==> src/rtl/retire_order_pkg.sv <==
// Shared encodings and bundle types for the dual-issue steer/retire pair.
// Covers instruction width, NOP word, pipe codes and the writeback slot bundle.
`timescale 1ns/1ps
package retire_order_pkg;

  localparam int INST_WIDTH = 32;
  localparam logic [INST_WIDTH-1:0] NOP_INSTRUCTION = 32'h0000_0013;
  localparam int OPCODE_MSB = 6;
  localparam int OPCODE_LSB = 0;

  localparam int PIPE_BITS = 2;
  localparam logic [PIPE_BITS-1:0] PIPE_NONE = 2'd0;
  localparam logic [PIPE_BITS-1:0] PIPE_0    = 2'd1;
  localparam logic [PIPE_BITS-1:0] PIPE_1    = 2'd2;
  localparam logic [PIPE_BITS-1:0] PIPE_ANY  = 2'd3;

  localparam int RETIRE_COUNT_WIDTH = 32;

  typedef struct packed {
    logic [INST_WIDTH-1:0] inst;
    logic                  wen;
    logic [4:0]            waddr;
    logic [31:0]           result;
  } slot_t;

  function automatic logic is_nop(input logic [INST_WIDTH-1:0] inst);
    return inst == NOP_INSTRUCTION;
  endfunction

endpackage

==> src/rtl/retire_order_first_delay_line.sv <==
// Carries the steer swap flag down to writeback in lockstep with the pipe.
// Holds on stall, clears on flush so killed pairs cannot swap later ones.
`timescale 1ns/1ps
module first_delay_line #(
  parameter int DEPTH = 3
) (
  input  logic clk,
  input  logic rst_n,
  input  logic en,
  input  logic clr,
  input  logic din,
  output logic dout
);

  logic [DEPTH-1:0] q;
  logic [DEPTH-1:0] nxt;

  always_comb begin
    nxt = (q << 1) | DEPTH'(din);
  end

  always_ff @(posedge clk or negedge rst_n) begin
    if (!rst_n) begin
      q <= '0;
    end else if (en) begin
      if (clr) q <= '0;
      else     q <= nxt;
    end
  end

  assign dout = q[DEPTH-1];

endmodule

==> src/rtl/retire_order.sv <==
// Restores program order of a dual-issue pair at writeback, compacts NOP
// bubbles and presents up to two ordered retirements per cycle.
`timescale 1ns/1ps
module retire_order
  import retire_order_pkg::*;
#(
  parameter int PIPE_DEPTH  = 3,
  parameter int COUNT_WIDTH = RETIRE_COUNT_WIDTH
) (
  input  logic                   clk,
  input  logic                   rst_n,
  input  logic                   stall,
  input  logic                   flush,
  input  logic                   first_in,
  input  logic [INST_WIDTH-1:0]  pipe0_inst_wb,
  input  logic                   pipe0_wen_wb,
  input  logic [4:0]             pipe0_waddr_wb,
  input  logic [31:0]            pipe0_result_wb,
  input  logic [INST_WIDTH-1:0]  pipe1_inst_wb,
  input  logic                   pipe1_wen_wb,
  input  logic [4:0]             pipe1_waddr_wb,
  input  logic [31:0]            pipe1_result_wb,
  output logic                   ret0_valid,
  output logic [INST_WIDTH-1:0]  ret0_inst,
  output logic                   ret0_wen,
  output logic [4:0]             ret0_waddr,
  output logic [31:0]            ret0_result,
  output logic                   ret1_valid,
  output logic [INST_WIDTH-1:0]  ret1_inst,
  output logic                   ret1_wen,
  output logic [4:0]             ret1_waddr,
  output logic [31:0]            ret1_result,
  output logic [COUNT_WIDTH-1:0] retire_count
);

  logic first_wb;
  logic advance;

  assign advance = ~stall;

  first_delay_line #(
    .DEPTH(PIPE_DEPTH)
  ) u_first_dl (
    .clk  (clk),
    .rst_n(rst_n),
    .en   (advance),
    .clr  (flush),
    .din  (first_in),
    .dout (first_wb)
  );

  slot_t s0, s1, older, younger;
  slot_t r0_d, r1_d;
  logic  ov, yv, r0v_d, r1v_d;

  always_comb begin
    s0 = '{pipe0_inst_wb, pipe0_wen_wb, pipe0_waddr_wb, pipe0_result_wb};
    s1 = '{pipe1_inst_wb, pipe1_wen_wb, pipe1_waddr_wb, pipe1_result_wb};
    s0.wen = pipe0_wen_wb & ~is_nop(pipe0_inst_wb);
    s1.wen = pipe1_wen_wb & ~is_nop(pipe1_inst_wb);
    older   = first_wb ? s1 : s0;
    younger = first_wb ? s0 : s1;
    ov = ~is_nop(older.inst);
    yv = ~is_nop(younger.inst);
    // a lone younger slides into ret0 so ret1 never outruns ret0
    r0_d  = (!ov && yv) ? younger : older;
    r1_d  = younger;
    r0v_d = ov | yv;
    r1v_d = ov & yv;
  end

  slot_t                  ret0_q, ret1_q;
  logic                   v0_q, v1_q;
  logic [COUNT_WIDTH-1:0] cnt_q;

  always_ff @(posedge clk or negedge rst_n) begin
    if (!rst_n) begin
      ret0_q <= '0;
      ret1_q <= '0;
      v0_q   <= 1'b0;
      v1_q   <= 1'b0;
      cnt_q  <= '0;
    end else if (stall || flush) begin
      v0_q <= 1'b0;
      v1_q <= 1'b0;
    end else begin
      ret0_q <= r0_d;
      ret1_q <= r1_d;
      v0_q   <= r0v_d;
      v1_q   <= r1v_d;
      cnt_q  <= cnt_q + COUNT_WIDTH'(r0v_d) + COUNT_WIDTH'(r1v_d);
    end
  end

  assign ret0_valid   = v0_q;
  assign ret0_inst    = ret0_q.inst;
  assign ret0_wen     = ret0_q.wen;
  assign ret0_waddr   = ret0_q.waddr;
  assign ret0_result  = ret0_q.result;
  assign ret1_valid   = v1_q;
  assign ret1_inst    = ret1_q.inst;
  assign ret1_wen     = ret1_q.wen;
  assign ret1_waddr   = ret1_q.waddr;
  assign ret1_result  = ret1_q.result;
  assign retire_count = cnt_q;

endmodule

==> config.mk <==
export PLATFORM = ihp-sg13g2
export DESIGN_NAME = retire_order
export DESIGN_NICKNAME = d
export VERILOG_FILES = /design/src/rtl/retire_order_pkg.sv /design/src/rtl/retire_order_first_delay_line.sv /design/src/rtl/retire_order.sv
export SDC_FILE = /design/constraint.sdc
export NUM_CORES = 1
export LEC_CHECK = 0
export BUFFER_PORTS_ARGS = -buffer_cell sg13g2_buf_4
export CAP_MARGIN = 20
export CORE_UTILIZATION = 50
export CTS_BUF_LIST = sg13g2_buf_2
export DETAILED_ROUTE_END_ITERATION = 10
export PLACE_DENSITY = 0.83
export SLEW_MARGIN = 20
export SYNTH_ARGS = -nofsm -noshare
export SYNTH_HDL_FRONTEND = slang
export SYNTH_HIERARCHICAL = 1
export SYNTH_SLANG_ARGS = --single-unit
==> constraint.sdc <==
create_clock -name clk -period 3.7 [get_ports clk]
set_input_delay 0.74 -clock clk [delete_from_list [all_inputs] [get_ports clk]]
set_output_delay 0.74 -clock clk [all_outputs]
set_load 0.01 [all_outputs]
==> ihp-sg13g2_excerpts/config.mk <==
# Some lines of ihp-sg13g2/config.mk
# The design's config.mk overrides what is set with ?=.
export DONT_USE_CELLS += \
sg13g2_lgcp_1 \
sg13g2_sighold \
sg13g2_slgcp_1 \
sg13g2_dfrbp_2
export IO_PLACER_V ?= Metal2
export IO_PLACER_H ?= Metal3
export CORE_MARGIN ?= 17.5
export PLACE_DENSITY ?= 0.65
export MIN_ROUTING_LAYER    ?= Metal2
export MAX_ROUTING_LAYER    ?= Metal5
==> ihp-sg13g2_excerpts/tech.lef <==
# Some lines of ihp-sg13g2/lef/sg13g2_tech.lef
LAYER Metal1
  TYPE ROUTING ;
  DIRECTION HORIZONTAL ;
  PITCH 0.42 ;
  WIDTH 0.16 ;
END Metal1
LAYER Metal2
  TYPE ROUTING ;
  DIRECTION VERTICAL ;
  PITCH 0.48 ;
  WIDTH 0.20 ;
END Metal2
LAYER Metal3
  TYPE ROUTING ;
  DIRECTION HORIZONTAL ;
  PITCH 0.42 ;
  WIDTH 0.20 ;
END Metal3
LAYER Metal4
  TYPE ROUTING ;
  DIRECTION VERTICAL ;
  PITCH 0.48 ;
  WIDTH 0.20 ;
END Metal4
LAYER Metal5
  TYPE ROUTING ;
  DIRECTION HORIZONTAL ;
  PITCH 0.42 ;
  WIDTH 0.20 ;
END Metal5
# Some lines of ihp-sg13g2/lef/sg13g2_stdcell.lef
SITE CoreSite
  CLASS CORE ;
  SIZE 0.48 BY 3.78 ;
END CoreSite
==> ihp-sg13g2_excerpts/setRC.tcl <==
# Some lines of ihp-sg13g2/setRC.tcl
# kohm/um and pF/um, for estimates until the routed wires are extracted.
set_layer_rc -layer Metal2 -resistance 2.53519E-03 -capacitance 1.69121E-04
set_layer_rc -layer Metal3 -resistance 1.54329E-03 -capacitance 1.82832E-04
set_layer_rc -layer Metal4 -resistance 6.31424E-04 -capacitance 1.66454E-04
set_layer_rc -layer Metal5 -resistance 6.84051E-04 -capacitance 8.57431E-05
set_wire_rc -signal -resistance 2.07259E-03 -capacitance 1.73072E-04
set_wire_rc -clock -resistance 2.48603E-03 -capacitance 1.44812E-04
==> ihp-sg13g2_excerpts/cells.lib <==
/* An excerpt, not the whole library; the values are those that the flow read. Cells: for some kinds
   of gate, the type with the most instances after synthesis (run 1). It also covers part of the
   worst setup path after layout (run 1). Delay tables are given for some arcs of that path. Where
   several tables fit an arc's edges, the slowest sets its delay; tables that set no delay on this
   path are left out. The other tables are samples, cut to their first index points. Other cells,
   attributes and tables are omitted. */
/* ihp-sg13g2/lib/sg13g2_stdcell_typ_1p20V_25C.lib */
library (sg13g2_stdcell_typ_1p20V_25C) {
  delay_model : table_lookup;
  capacitive_load_unit (1,pf);
  leakage_power_unit : "1pW";
  time_unit : "1ns";
  voltage_unit : "1V";
  input_threshold_pct_fall : 50;
  input_threshold_pct_rise : 50;
  nom_temperature : 25;
  nom_voltage : 1.2;
  output_threshold_pct_fall : 50;
  output_threshold_pct_rise : 50;
  slew_lower_threshold_pct_fall : 20;
  slew_lower_threshold_pct_rise : 20;
  slew_upper_threshold_pct_fall : 80;
  slew_upper_threshold_pct_rise : 80;
  operating_conditions (sg13g2_stdcell_typ_1p20V_25C) {
    process : 1;
    temperature : 25;
    voltage : 1.2;
  }
  power_lut_template (POWER_7x7ds1) {
    variable_1 : input_transition_time;
    variable_2 : total_output_net_capacitance;
  }
  lu_table_template (TIMING_DELAY_7x7ds1) {
    variable_1 : input_net_transition;
    variable_2 : total_output_net_capacitance;
  }
  power_lut_template (passive_POWER_7x1ds1) {
    variable_1 : input_transition_time;
  }
  cell (sg13g2_a221oi_1) {
    area : 14.5152;
    pin (Y) {
      direction : "output";
      function : "!((A1*A2)+(B1*B2)+C1)";
      max_capacitance : 0.3;
      timing () {
        related_pin : "C1";
        timing_sense : negative_unate;
        timing_type : combinational;
        when : "(!A1 * !A2 * B1 * !B2)";
        cell_rise (TIMING_DELAY_7x7ds1) {
          index_1 ("0.0186, 0.0966, 0.174, 0.3294, 0.6408, 1.263, 2.5074");
          index_2 ("0.001, 0.0234, 0.039, 0.0648, 0.108, 0.18, 0.3");
          values ( \
            "0.0608354, 0.227885, 0.341697, 0.529318, 0.843513, 1.36626, 2.23792", \
            "0.0892334, 0.26018, 0.37449, 0.563122, 0.87719, 1.40026, 2.27207", \
            "0.109292, 0.292247, 0.406441, 0.594483, 0.909389, 1.43285, 2.30499", \
            "0.137198, 0.353747, 0.473468, 0.66322, 0.977477, 1.50082, 2.3732", \
            "0.175883, 0.451569, 0.591102, 0.796462, 1.11776, 1.64131, 2.51338", \
            "0.228116, 0.588272, 0.763505, 1.01112, 1.37087, 1.91693, 2.78838", \
            "0.29925, 0.771963, 1.00366, 1.3207, 1.76815, 2.39893, 3.33436" \
          );
        }
      }
    }
    pin (A1) {
      direction : "input";
      capacitance : 0.00296655;
      rise_capacitance : 0.00294125;
      fall_capacitance : 0.00299185;
    }
    pin (A2) {
      direction : "input";
      capacitance : 0.00300247;
      rise_capacitance : 0.00305076;
      fall_capacitance : 0.00295419;
    }
    pin (B1) {
      direction : "input";
      capacitance : 0.00292453;
      rise_capacitance : 0.00291621;
      fall_capacitance : 0.00293285;
    }
    pin (B2) {
      direction : "input";
      capacitance : 0.00302059;
      rise_capacitance : 0.00308525;
      fall_capacitance : 0.00295594;
    }
    pin (C1) {
      direction : "input";
      capacitance : 0.0028559;
      rise_capacitance : 0.00293337;
      fall_capacitance : 0.00277843;
    }
  }
  cell (sg13g2_buf_4) {
    area : 14.5152;
    pin (X) {
      direction : "output";
      function : "A";
      max_capacitance : 1.2;
      timing () {
        related_pin : "A";
        timing_sense : positive_unate;
        timing_type : combinational;
        cell_fall (TIMING_DELAY_7x7ds1) {
          index_1 ("0.0186, 0.0966, 0.174, 0.3294, 0.6408, 1.263, 2.5074");
          index_2 ("0.001, 0.0936, 0.156, 0.2592, 0.432, 0.72, 1.2");
          values ( \
            "0.0624446, 0.126646, 0.162059, 0.219971, 0.3164, 0.47678, 0.744084", \
            "0.0998451, 0.165055, 0.200625, 0.258456, 0.354944, 0.515315, 0.782426", \
            "0.124525, 0.191821, 0.227359, 0.285247, 0.381483, 0.541902, 0.809068", \
            "0.159644, 0.231784, 0.267445, 0.325087, 0.421314, 0.581694, 0.848629", \
            "0.206049, 0.287523, 0.324136, 0.381138, 0.476863, 0.636349, 0.903047", \
            "0.260422, 0.356317, 0.393672, 0.451581, 0.546171, 0.704788, 0.970741", \
            "0.316414, 0.433542, 0.476436, 0.536923, 0.632485, 0.792146, 1.05667" \
          );
        }
      }
    }
    pin (A) {
      direction : "input";
      capacitance : 0.00370215;
      rise_capacitance : 0.0038592;
      fall_capacitance : 0.00354511;
    }
  }
  cell (sg13g2_dfrbpq_1) {
    area : 48.9888;
    cell_leakage_power : 510.516;
    pin (Q) {
      direction : "output";
      function : "IQ";
      max_capacitance : 0.3;
    }
    pin (CLK) {
      direction : "input";
      capacitance : 0.00276968;
      rise_capacitance : 0.00296935;
      fall_capacitance : 0.00253673;
      internal_power () {
        rise_power (passive_POWER_7x1ds1) {
          index_1 ("0.0186, 0.0966");
          values ( \
            "0.0110468, 0.0106605" \
          );
        }
      }
    }
    pin (D) {
      direction : "input";
      capacitance : 0.00141962;
      rise_capacitance : 0.00140953;
      fall_capacitance : 0.00142972;
    }
    pin (RESET_B) {
      direction : "input";
      capacitance : 0.00508666;
      rise_capacitance : 0.00509659;
      fall_capacitance : 0.00507838;
    }
    ff (IQ,IQN) {
      clear : "RESET_B'";
      clocked_on : "CLK";
      next_state : "D";
    }
  }
  cell (sg13g2_mux2_1) {
    area : 18.144;
    pin (X) {
      direction : "output";
      function : "(!S*A0)+(S*A1)";
      max_capacitance : 0.3;
      timing () {
        related_pin : "S";
        timing_sense : positive_unate;
        timing_type : combinational;
        when : "(!A0 * A1)";
        cell_rise (TIMING_DELAY_7x7ds1) {
          index_1 ("0.0186, 0.0966, 0.174, 0.3294, 0.6408, 1.263, 2.5074");
          index_2 ("0.001, 0.0234, 0.039, 0.0648, 0.108, 0.18, 0.3");
          values ( \
            "0.0808728, 0.150152, 0.193838, 0.265669, 0.385407, 0.584785, 0.916762", \
            "0.113414, 0.183284, 0.227079, 0.298858, 0.418772, 0.617998, 0.949924", \
            "0.136715, 0.207691, 0.251577, 0.32345, 0.443238, 0.642549, 0.974643", \
            "0.171314, 0.244714, 0.288712, 0.360701, 0.480434, 0.679789, 1.01169", \
            "0.219989, 0.299167, 0.343024, 0.41516, 0.53493, 0.734569, 1.06642", \
            "0.282658, 0.373902, 0.418993, 0.490737, 0.610973, 0.810027, 1.14211", \
            "0.36298, 0.472968, 0.520724, 0.594256, 0.714521, 0.914576, 1.24661" \
          );
        }
      }
    }
    pin (A0) {
      direction : "input";
      capacitance : 0.00278055;
      rise_capacitance : 0.00282301;
      fall_capacitance : 0.00273808;
    }
    pin (A1) {
      direction : "input";
      capacitance : 0.00288461;
      rise_capacitance : 0.0029269;
      fall_capacitance : 0.00284232;
    }
    pin (S) {
      direction : "input";
      capacitance : 0.00505031;
      rise_capacitance : 0.00509659;
      fall_capacitance : 0.00500403;
    }
  }
  cell (sg13g2_nand2_1) {
    area : 7.2576;
    cell_leakage_power : 81.2456;
    pin (Y) {
      direction : "output";
      function : "!(A*B)";
      max_capacitance : 0.3;
    }
    pin (A) {
      direction : "input";
      capacitance : 0.00288593;
      rise_capacitance : 0.00292764;
      fall_capacitance : 0.00284422;
    }
    pin (B) {
      direction : "input";
      capacitance : 0.00297812;
      rise_capacitance : 0.00309603;
      fall_capacitance : 0.0028602;
    }
  }
  cell (sg13g2_o21ai_1) {
    area : 9.072;
    cell_leakage_power : 126.64;
    pin (Y) {
      direction : "output";
      function : "!((A1+A2)*B1)";
      max_capacitance : 0.3;
      internal_power () {
        related_pin : "B1";
        rise_power (POWER_7x7ds1) {
          index_1 ("0.0186, 0.0966");
          index_2 ("0.001, 0.0234, 0.039");
          values ( \
            "0.00172614, 0.00224959, 0.00224182", \
            "0.00156982, 0.00200902, 0.00204874" \
          );
        }
      }
    }
    pin (A1) {
      direction : "input";
      capacitance : 0.00337155;
      rise_capacitance : 0.00346418;
      fall_capacitance : 0.00327892;
    }
    pin (A2) {
      direction : "input";
      capacitance : 0.0033406;
      rise_capacitance : 0.00352754;
      fall_capacitance : 0.00315366;
    }
    pin (B1) {
      direction : "input";
      capacitance : 0.00320963;
      rise_capacitance : 0.00329962;
      fall_capacitance : 0.00311964;
    }
  }
}
## Word level (Yosys, flattened, before mapping)

Cells that the tools add are included.

| storage, ports and cells | value |
|---|---|
| bits in registers | 177 |
| bits of input ports | 145 |
| output and inout port bits | 174 |

| cells by class | value |
|---|---|
| $add $sub $neg | 2 |
| equality and inequality tests | 4 |
| muxes and demuxes | 6 |
| bitwise logic cells | 9 |
| reductions and logical operators | 2 |

Operators by type and width:

| cell | number |
|---|---|
| $mux 70 | 3 |
| $eq 32x5->1 const B | 4 |
| $add 32x1->32 | 2 |
| $not 1->1 | 4 |
| $and 1x1->1 | 3 |
| $mux 3 | 1 |
| $or 3x1->3 | 1 |
| $mux 1 | 2 |
| $logic_and 1x1->1 | 1 |
| $logic_or 1x1->1 | 1 |
| $or 1x1->1 | 1 |

## Depth between registers and ports, before layout

Gate-level depths: netlist (run 1).

| depth | value |
|---|---|
| word-level depth | 9 |
| mapped depth | 10 |

## Hierarchy

Netlist (run 1), hierarchy kept.

By module, submodules not included:

| module | instances | cells an instance | area each (um2) | seq. area each (um2) |
|---|---|---|---|---|
| retire_order | 1 | 1237 | 18746.3 | 8524.1 |
| first_delay_line | 1 | 9 | 230.4 | 147.0 |

## Worst setup path before layout (run 1)

Ideal clock, no wire load.

| timing | value |
|---|---|
| kind | input -> register |
| start | in pipe0_inst_wb[9] |
| end | reg ret0_q, in the netlist ret0_result[10] |
| setup time | 122 ps |
| arrival | 1984 ps |
| data required time | 3578 ps |
| setup slack | 1594 ps |
| stages on the path | 9 |
| path buffers | 2 |
| cell sequence | nor3_1 nand4_1 or3_1 a221oi_1 buf_2 buf_2 mux2_1 nand4_1 mux2_1 |

| on the way | value |
|---|---|
| word-level cells in the longest chain between the ends | 5 |
| elaborated cells between the ends (all ways) | 7 |

Ends and longest elaborated chain:

| element | line | text |
|---|---|---|
| start: declaration | retire_order.sv:15 | `input logic [INST_WIDTH-1:0] pipe0_inst_wb,` |
| $mux 70 | retire_order.sv:62 | `younger = first_wb ? s0 : s1;` |
| $eq 32x5->1 | retire_order_pkg.sv:27 | `return inst == NOP_INSTRUCTION;` |
| $not 1->1 | retire_order.sv:64 | `yv = ~is_nop(younger.inst);` |
| $logic_and 1x1->1 (*) | retire_order.sv:66 | `r0_d = (!ov && yv) ? younger : older;` |
| $mux 70 (*) | retire_order.sv:66 |  |
| end signal: assignment | retire_order.sv:87 | `ret0_q <= r0_d;` |
| end: declaration | retire_order.sv:72 | `slot_t ret0_q, ret1_q;` |

Mark *: on every way between the ends. The rest lies on a longest branch, timed or not.
A chain may end at the register's enable or synchronous reset.

## Worst setup path after layout (run 1)

| timing | value |
|---|---|
| start | in pipe0_inst_wb[27] |
| end | reg ret0_q, in the netlist ret0_result[24] |

The elaborated chain is that of the path after synthesis.

## Use of the excerpt's cells after synthesis (run 1)

Cells by type:

| cell | number | area (um2) |
|---|---|---|
| o21ai_1 | 204 | 1850.7 |
| dfrbpq_1 | 177 | 8671.0 |
| nand2_1 | 145 | 1052.4 |
| mux2_1 | 78 | 1415.2 |
| buf_4 | 5 | 72.6 |
| a221oi_1 | 1 | 14.5 |
| types not in the excerpt (24) | 636 | 5900.3 |
| all cells | 1246 | 18976.7 |

## Slew, load and delay along the final worst setup path (run 1)

With extracted wires. A load is pins plus wire; the timer also models wire resistance, so a delay can differ from the table's value at that load.

| launch | value |
|---|---|
| kind | input -> register |
| arrival at the input port | 0.7400 ns |

Arcs:

| cell | arc | edge in and out | wire delay to the input (ns) | input slew (ns) | fanout | load capacitance (pF) | cell delay (ns) | output arrival (ns) |
|---|---|---|---|---|---|---|---|---|
| buf_4 | A->X | fall->fall | 0.0001 | 0.0001 | 3 | 0.0154 | 0.0635 | 0.8036 |
| nor4_1 | A->Y | fall->rise | 0.0002 | 0.0256 | 3 | 0.0216 | 0.3629 | 1.1668 |
| nand4_1 | B->Y | rise->fall | 0.0006 | 0.4037 | 2 | 0.0088 | 0.2338 | 1.4011 |
| and2_1 | A->X | fall->fall | 0.0001 | 0.1720 | 1 | 0.0043 | 0.1190 | 1.5202 |
| a221oi_1 | C1->Y | fall->rise | 0.0000 | 0.0291 | 8 | 0.0567 | 0.4736 | 1.9939 |
| buf_1 | A->X | rise->rise | 0.0013 | 0.7485 | 6 | 0.0388 | 0.3027 | 2.2979 |
| buf_1 | A->X | rise->rise | 0.0004 | 0.1669 | 8 | 0.0502 | 0.2433 | 2.5416 |
| mux2_1 | S->X | rise->rise | 0.0002 | 0.2093 | 1 | 0.0055 | 0.1589 | 2.7008 |
| nand4_1 | B->Y | rise->fall | 0.0001 | 0.0409 | 1 | 0.0042 | 0.1040 | 2.8048 |
| mux2_1 | A1->X | fall->fall | 0.0000 | 0.0862 | 1 | 0.0038 | 0.1337 | 2.9386 |

| end of the path | value |
|---|---|
| arrival | 2.9386 ns |
| data required time | 4.0354 ns |
| setup slack | 1.0968 ns |

==> flow_metrics.tcl, run 1 <==
set metrics [dict create \
    status "finished, violations left" \
    violations "max-fanout violations" \
    post_cts_resized 0 \
    htreeDepth 5 \
    min_period_over_period_pct 70.4 \
    post-route-util_pct 65.6 \
    endpoint_kind "flop" \
    r2r-end "ret0_result[24]" \
    io_pins 319 \
    hp-start "ret1_inst[25]" \
    tritoncts "built" \
    pwr_density_cell_mw_per_mm2 190 \
    first_global_vias 10728 \
    synth_seq_cells 177 \
    routedWlPerCell_um 29.9 \
    yosysWarnings 4 \
    die_width_um 230 \
    min_path_type "reg -> reg" \
    path_max_fanout 8 \
    rsz0062_at_grt "false" \
    worst_ep_required_time_ns 4.04 \
    layout_setup_ws_ns 1.10 \
    path_class "in -> reg" \
    diodes 0 \
    pre_cts_ws_ns 0.663 \
    hold_violations 0 \
    critPathArrivalTime_ns 2.94 \
    clock-sinks 177 \
    vdd_ir_drop_max_mv 2.52 \
    tapCellCount 0 \
    worstSkewPairLatency_ns 0.46 \
    root_buffer "buf_2" \
    finClkSkew_ns 0.0251 \
    fillerInstances 1914 \
    drv_fanout 1 \
    drt_wl_total_mm 50.8 \
    min_path_cells 2 \
    rows 51 \
    cts.clk_slew.worst_paths_ns 0.07 \
    remaining_drc_errors 0 \
    ant_nets 0 \
    max_freq_mhz 384 \
    overflow 0 \
    area_growth_pct 29.5 \
    worstRegToRegCells 11 \
    maxSlewViolCount 0 \
    synth_top_flop_cell "dfrbpq_1" \
    start_util_pct 50.6 \
    die_area_mm2 0.0528 \
    syn-cell-area_mm2 0.0190 \
    nets 1830 \
    cellLeakagePower_nw 976 \
    cts_buffers 49 \
    routed_via_density 6.40 \
    reg2reg_slack_ns 1.18 \
    start_kind "primary input" \
    yosysUniqueCellTypes 30 \
    core_region_area_mm2 0.0375 \
    cts.path.max_buffers 3 \
    cts_setup_buffers 0 \
    rr_startpoint "u_first_dl/q[2]" \
    slew_headroom_pct 70.1 \
    grt_start_max_net_pins 17 \
    fin_tns_setup_ns 0 \
    maxCapViolations 0 \
    gp_congestion 0.545 \
    syn-num-nets 1391 \
    grt_use_total_pct 12.4 \
    vias 10875 \
    port_buffers 318 \
    grt_pass1_wl_mm 76.5 \
    antenna_found_initial 0 \
    die_y_um 230 \
    ctsHoldBuffers 0 \
    holdPathEnd "ret1_inst[25]" \
    setup_violations 0 \
    avgSynthCellArea_um2 15.2 \
    dp_hpwl_mm 41.4 \
    drtIter0Drc 827 \
    first_pass_iters 5 \
    synth-seq-area-share_pct 45.7 \
    drive_gt1_share_pct 21.8 \
    power.total_mw 4.66 \
    tightestPinTransition_ns 0.749 \
    finalCriticalPeriod_ns 2.60 \
    syn_inst 1246 \
]
[logic make-up (layout without fill, tap and decap cells)]
logic type | after synthesis | count (layout) | synth area share (%)
flip-flops | 177 | 177 | 45.7
multiplexers | 79 | 79 | 7.56
XOR/XNOR | 32 | 32 | 2.45
buffers and inverters | 126 | 578 | 4.98
AND/OR/NAND/NOR | 518 | 518 | 24.2
AO/OA/AOI/OAI | 314 | 314 | 15.1
[worst max-delay path, stage by stage]
cell      delay [ns]
buf_4           0.06
nor4_1          0.36
nand4_1         0.23
and2_1          0.12
a221oi_1        0.47
buf_1           0.30
buf_1           0.24
mux2_1          0.16
nand4_1         0.10
mux2_1          0.13
[registers in the layout, indices dropped and copies added, names as in the netlist, 3 cells and up]
signal and count:
ret1_inst 32, ret1_result 32, ret0_inst 32, ret0_waddr 5, ret1_waddr 5, ret0_result 32, retire_count 32, u_first_dl/q 3
[worst max path at each step]
stage / to / start
after floorplan: ret0_result[10] / pipe0_inst_wb[9]
after global placement: ret0_result[13] / pipe0_inst_wb[27]
after detailed placement: ret0_result[15] / pipe0_inst_wb[27]
after CTS: ret0_result[15] / pipe0_inst_wb[27]
after global routing: ret0_result[15] / u_first_dl/q[2]
final: ret0_result[24] / pipe0_inst_wb[27]
[layout make-up]
type / instances / area (µm²) / area share (%)
clock buffers: 49 / 445 / 1.81
clock inverters: 15 / 81.6 / 0.332
inverters: 15 / 81.6 / 0.332
multi-input cells: 943 / 9360 / 38.1
flip-flops and latches: 177 / 8670 / 35.3
repair buffers: 499 / 5930 / 24.1
[cell usage after synthesis, types with 12 or more instances]
master | instances | area [µm²]
or2_1 | 42 | 381
nor2b_1 | 84 | 762
nor3_1 | 18 | 163
xnor2_1 | 32 | 464
a21oi_1 | 104 | 943
and2_1 | 38 | 345
nor4_1 | 13 | 142
nand4_1 | 51 | 555
mux2_1 | 78 | 1420
dfrbpq_1 | 177 | 8670
buf_1 | 94 | 682
nand3_1 | 87 | 789
o21ai_1 | 204 | 1850
nand2_1 | 145 | 1050
inv_1 | 15 | 81.6
nor2_1 | 21 | 152
buf_2 | 12 | 109
[routing by layer]
layer	vias up	wire [µm]	part of all wire, %	global-route usage, %
Metal1	5375	-	-	-
Metal2	5104	25600	50	30.8
Metal3	386	22400	44	19.5
Metal4	10	2690	5.3	0.480
Metal5	-	60	0.12	0.0333
[per-stage QoR]
stage | area [µm²] | hold WS, ns | instances
6_report | 24600 | 0.297 | 1698
5_1_grt | 24600 | 0.309 | 1698
4_1_cts | 24600 | 0.298 | 1698
3_5_place_dp | 24000 | 0.279 | 1634
3_3_place_gp | 24000 | 0.274 | 1634
2_1_floorplan | 19000 | 0.285 | 1246
[where the power goes]
group	internal, mW	switching [mW]	total (mW)
registers	2.87	0.118	2.99
logic	0.479	0.429	0.909
clock network	0.275	0.483	0.759
total	3.63	1.03	4.66
[cell usage in the layout, fill, tap and decap left out, types with 21 or more instances in the layout]
| cell type | count |
|---|---|
| inv_1 | 30 |
| nor2_1 | 21 |
| nand3_1 | 87 |
| xnor2_1 | 32 |
| nand2_1 | 145 |
| nor2b_1 | 84 |
| and2_1 | 38 |
| mux2_1 | 78 |
| dfrbpq_1 | 177 |
| buf_1 | 181 |
| or2_1 | 42 |
| nand4_1 | 51 |
| a21oi_1 | 104 |
| o21ai_1 | 204 |
| buf_2 | 49 |
| buf_4 | 318 |
No activity file was read; power rests on OpenSTA's default activity.
==> run 2: changes to the inputs <==
--- a/config.mk
+++ b/config.mk
@@ -10,7 +10,7 @@
 export CORE_UTILIZATION = 50
 export CTS_BUF_LIST = sg13g2_buf_2
 export DETAILED_ROUTE_END_ITERATION = 10
-export PLACE_DENSITY = 0.83
+export PLACE_DENSITY = 0.86
 export SLEW_MARGIN = 20
 export SYNTH_ARGS = -nofsm -noshare
 export SYNTH_HDL_FRONTEND = slang
==> constraint.sdc (replaced) <==
create_clock -name clk -period 2.28 [get_ports clk]
set_input_delay 0.456 -clock clk [delete_from_list [all_inputs] [get_ports clk]]
set_output_delay 0.456 -clock clk [all_outputs]
set_load 0.01 [all_outputs]
==> run 2 against run 1 <==
  * The flow still finishes with violations (max-fanout violations)
  * Utilization rose by 1.2 points
  * Sequential power rose by 62%
  * Power rose by 63%
  * Die area did not move
  * First-iteration DRC count rose by 8.3%
  * Wire length rose by 4.1%
  * Critical endpoint is now ret0_result[16]
  * Largest power group unchanged
  * Highest routed layer unchanged
==> flow_metrics.tcl, run 2 (same netlist as run 1, synthesis figures left out) <==
set metrics [dict create \
    wl_metal2_mm 27.0 \
    slowest_delay_ns 0.31 \
    layout_commonest_cell "buf_4" \
    cts.clk_slew.worst_paths_ns 0.10 \
    overflow 0 \
    max_freq_mhz 495 \
    cp_cell_sequence "buf_1 -> nor2b_1 -> nand4_1 -> and2_1 -> a221oi_1 -> buf_8 -> buf_8 -> buf_1 -> mux2_1 -> nand4_1 -> mux2_1" \
    start_util_pct 50.6 \
    finalCriticalPeriod_ns 2.02 \
    hold_violations 0 \
    core_region_area_mm2 0.0375 \
    layout_common_cells "buf_4 (322), o21ai_1 (204), buf_1 (179)" \
    tapCellCount 0 \
    ant_nets 0 \
    vdd_ir_drop_max_mv 7.38 \
    path_class "reg -> reg" \
    die_width_um 230 \
    min_path_type "in -> reg" \
    seqCellArea_mm2 0.00867 \
    grt_use_total_pct 13.0 \
    finalInstanceArea_mm2 0.0250 \
    multi_input_area_mm2 0.00936 \
    p_sw_share_pct 22.6 \
    crit_slowest_cell "dfrbpq_1" \
    io_pins 319 \
    drt_wl_total_mm 52.9 \
    critPathArrivalTime_ns 2.34 \
    first_global_vias 11133 \
    dr_wl_metal3_mm 22.9 \
    die_y_um 230 \
    min_period_over_period_pct 88.7 \
    violations "max-fanout violations" \
    pwr-share-comb_pct 19.7 \
    rsz0062_at_grt "false" \
    maxSlewViolCount 0 \
    pwr_density_cell_mw_per_mm2 304 \
    pre_cts_ws_ns -0.0109 \
    worstSkewPairLatency_ns 0.46 \
    nets 1859 \
    cellLeakagePower_nw 955 \
    tritoncts "built" \
    path_delay_family "buffers and inverters" \
    endpoint_kind "flop" \
    port_buffers 318 \
    power_frac_seq_pct 63.7 \
    grt_start_max_net_pins 17 \
    wl_metal4_mm 2.90 \
    pwr-share-clk_pct 16.6 \
    placedCellCount 1663 \
    first_pass_iters 5 \
    cts.path.max_buffers 3 \
    vias 11106 \
    layout_setup_ws_ns 0.259 \
    fillerInstances 1891 \
    maxCapViolations 0 \
    root_buffer "buf_2" \
    worst_ep_required_time_ns 2.60 \
    power.internal_mw 5.90 \
    htreeDepth 5 \
    crit_buf_inv 4 \
    dp_hpwl_mm 43.3 \
    cts_buffers 49 \
    rows 51 \
    setup_violations 0 \
    dpl_cell_area_mm2 0.0245 \
    clock-sinks 177 \
    routedWlPerCell_um 30.6 \
    tightestPinTransition_ns 0.285 \
    path_max_fanout 8 \
    remaining_drc_errors 0 \
    post_cts_resized 0 \
    antenna_found_initial 0 \
    diodes 0 \
    post-route-util_pct 66.8 \
    power.total_mw 7.61 \
    gp_congestion 0.558 \
    grt_pass1_wl_mm 79.7 \
    cts_setup_buffers 0 \
    finClkSkew_ns 0.0348 \
    start_kind "flop" \
    drive_gt1_share_pct 23.3 \
    routed_via_density 6.43 \
    area_growth_pct 31.8 \
    die_area_mm2 0.0528 \
    drv_fanout 1 \
    status "finished, violations left" \
    instances_no_fill 1727 \
    drtIter0Drc 896 \
    p_sw_mw 1.72 \
    slew_headroom_pct 88.6 \
    ctsHoldBuffers 0 \
]
==> run 2: power by group through the flow <==
stage               registers, mW  clock network (mW)  logic, mW
finish                       4.85                1.27       1.50
CTS                          4.85                1.27       1.50
detailed placement           4.93                   0       1.50
floorplan                    4.95                   0      0.480
global route                 4.87                1.41       1.62
global placement             4.93                   0       1.46
==> run 2: worst reg2reg max path: stages (launching register included) <==
cell	delay, ns
dfrbpq_1	0.31
buf_1	0.22
nor2b_1	0.15
nand4_1	0.14
and2_1	0.12
a221oi_1	0.17
buf_8	0.16
buf_8	0.09
buf_1	0.14
mux2_1	0.14
nand4_1	0.13
mux2_1	0.15
==> run 2: path summary, 6_finish.rpt <==
| check | startpoint | end | slack [ns] | cells past startpoint |
|---|---|---|---|---|
| worst max-delay path | u_first_dl/q[2] | ret0_result[16] | 0.26 | 11 |
| worst min register to register | ret1_result[11] | ret1_result[11] | 0.29 | 2 |
| worst min-delay path | pipe0_inst_wb[7] | ret0_inst[7] | 0.19 | 3 |
| max in group asynchronous | rst_n | retire_count[10] | 1.42 | 4 |
| min in group asynchronous | rst_n | ret1_result[13] | 0.26 | 1 |
| worst max register to register | u_first_dl/q[2] | ret0_result[16] | 0.26 | 11 |
==> run 2: layout make-up <==
| cell class | count | share of cell area (%) |
|---|---|---|
| Clock buffer | 49 | 1.78 |
| Clock inverter | 15 | 0.326 |
| Inverter | 15 | 0.326 |
| Multi-Input combinational cell | 943 | 37.4 |
| Sequential cell | 177 | 34.7 |
| Timing Repair Buffer | 528 | 25.5 |
==> run 2: metrics by stage <==
step	setup TNS, ns	hold slack (ns)
finish	0	0.188
global placement	0	0.275
detailed placement	-0.0222	0.278
floorplan	0	0.285
CTS	0	0.162
global route	0	0.104
==> run 2: per-layer routing <==
metal   up-vias  share of wire, %  GRT usage [%]
Metal1     5437                 -              -
Metal2     5234                51           32.5
Metal3      428                43           20.0
Metal4        7               5.5          0.877
Metal5        -             0.057              0
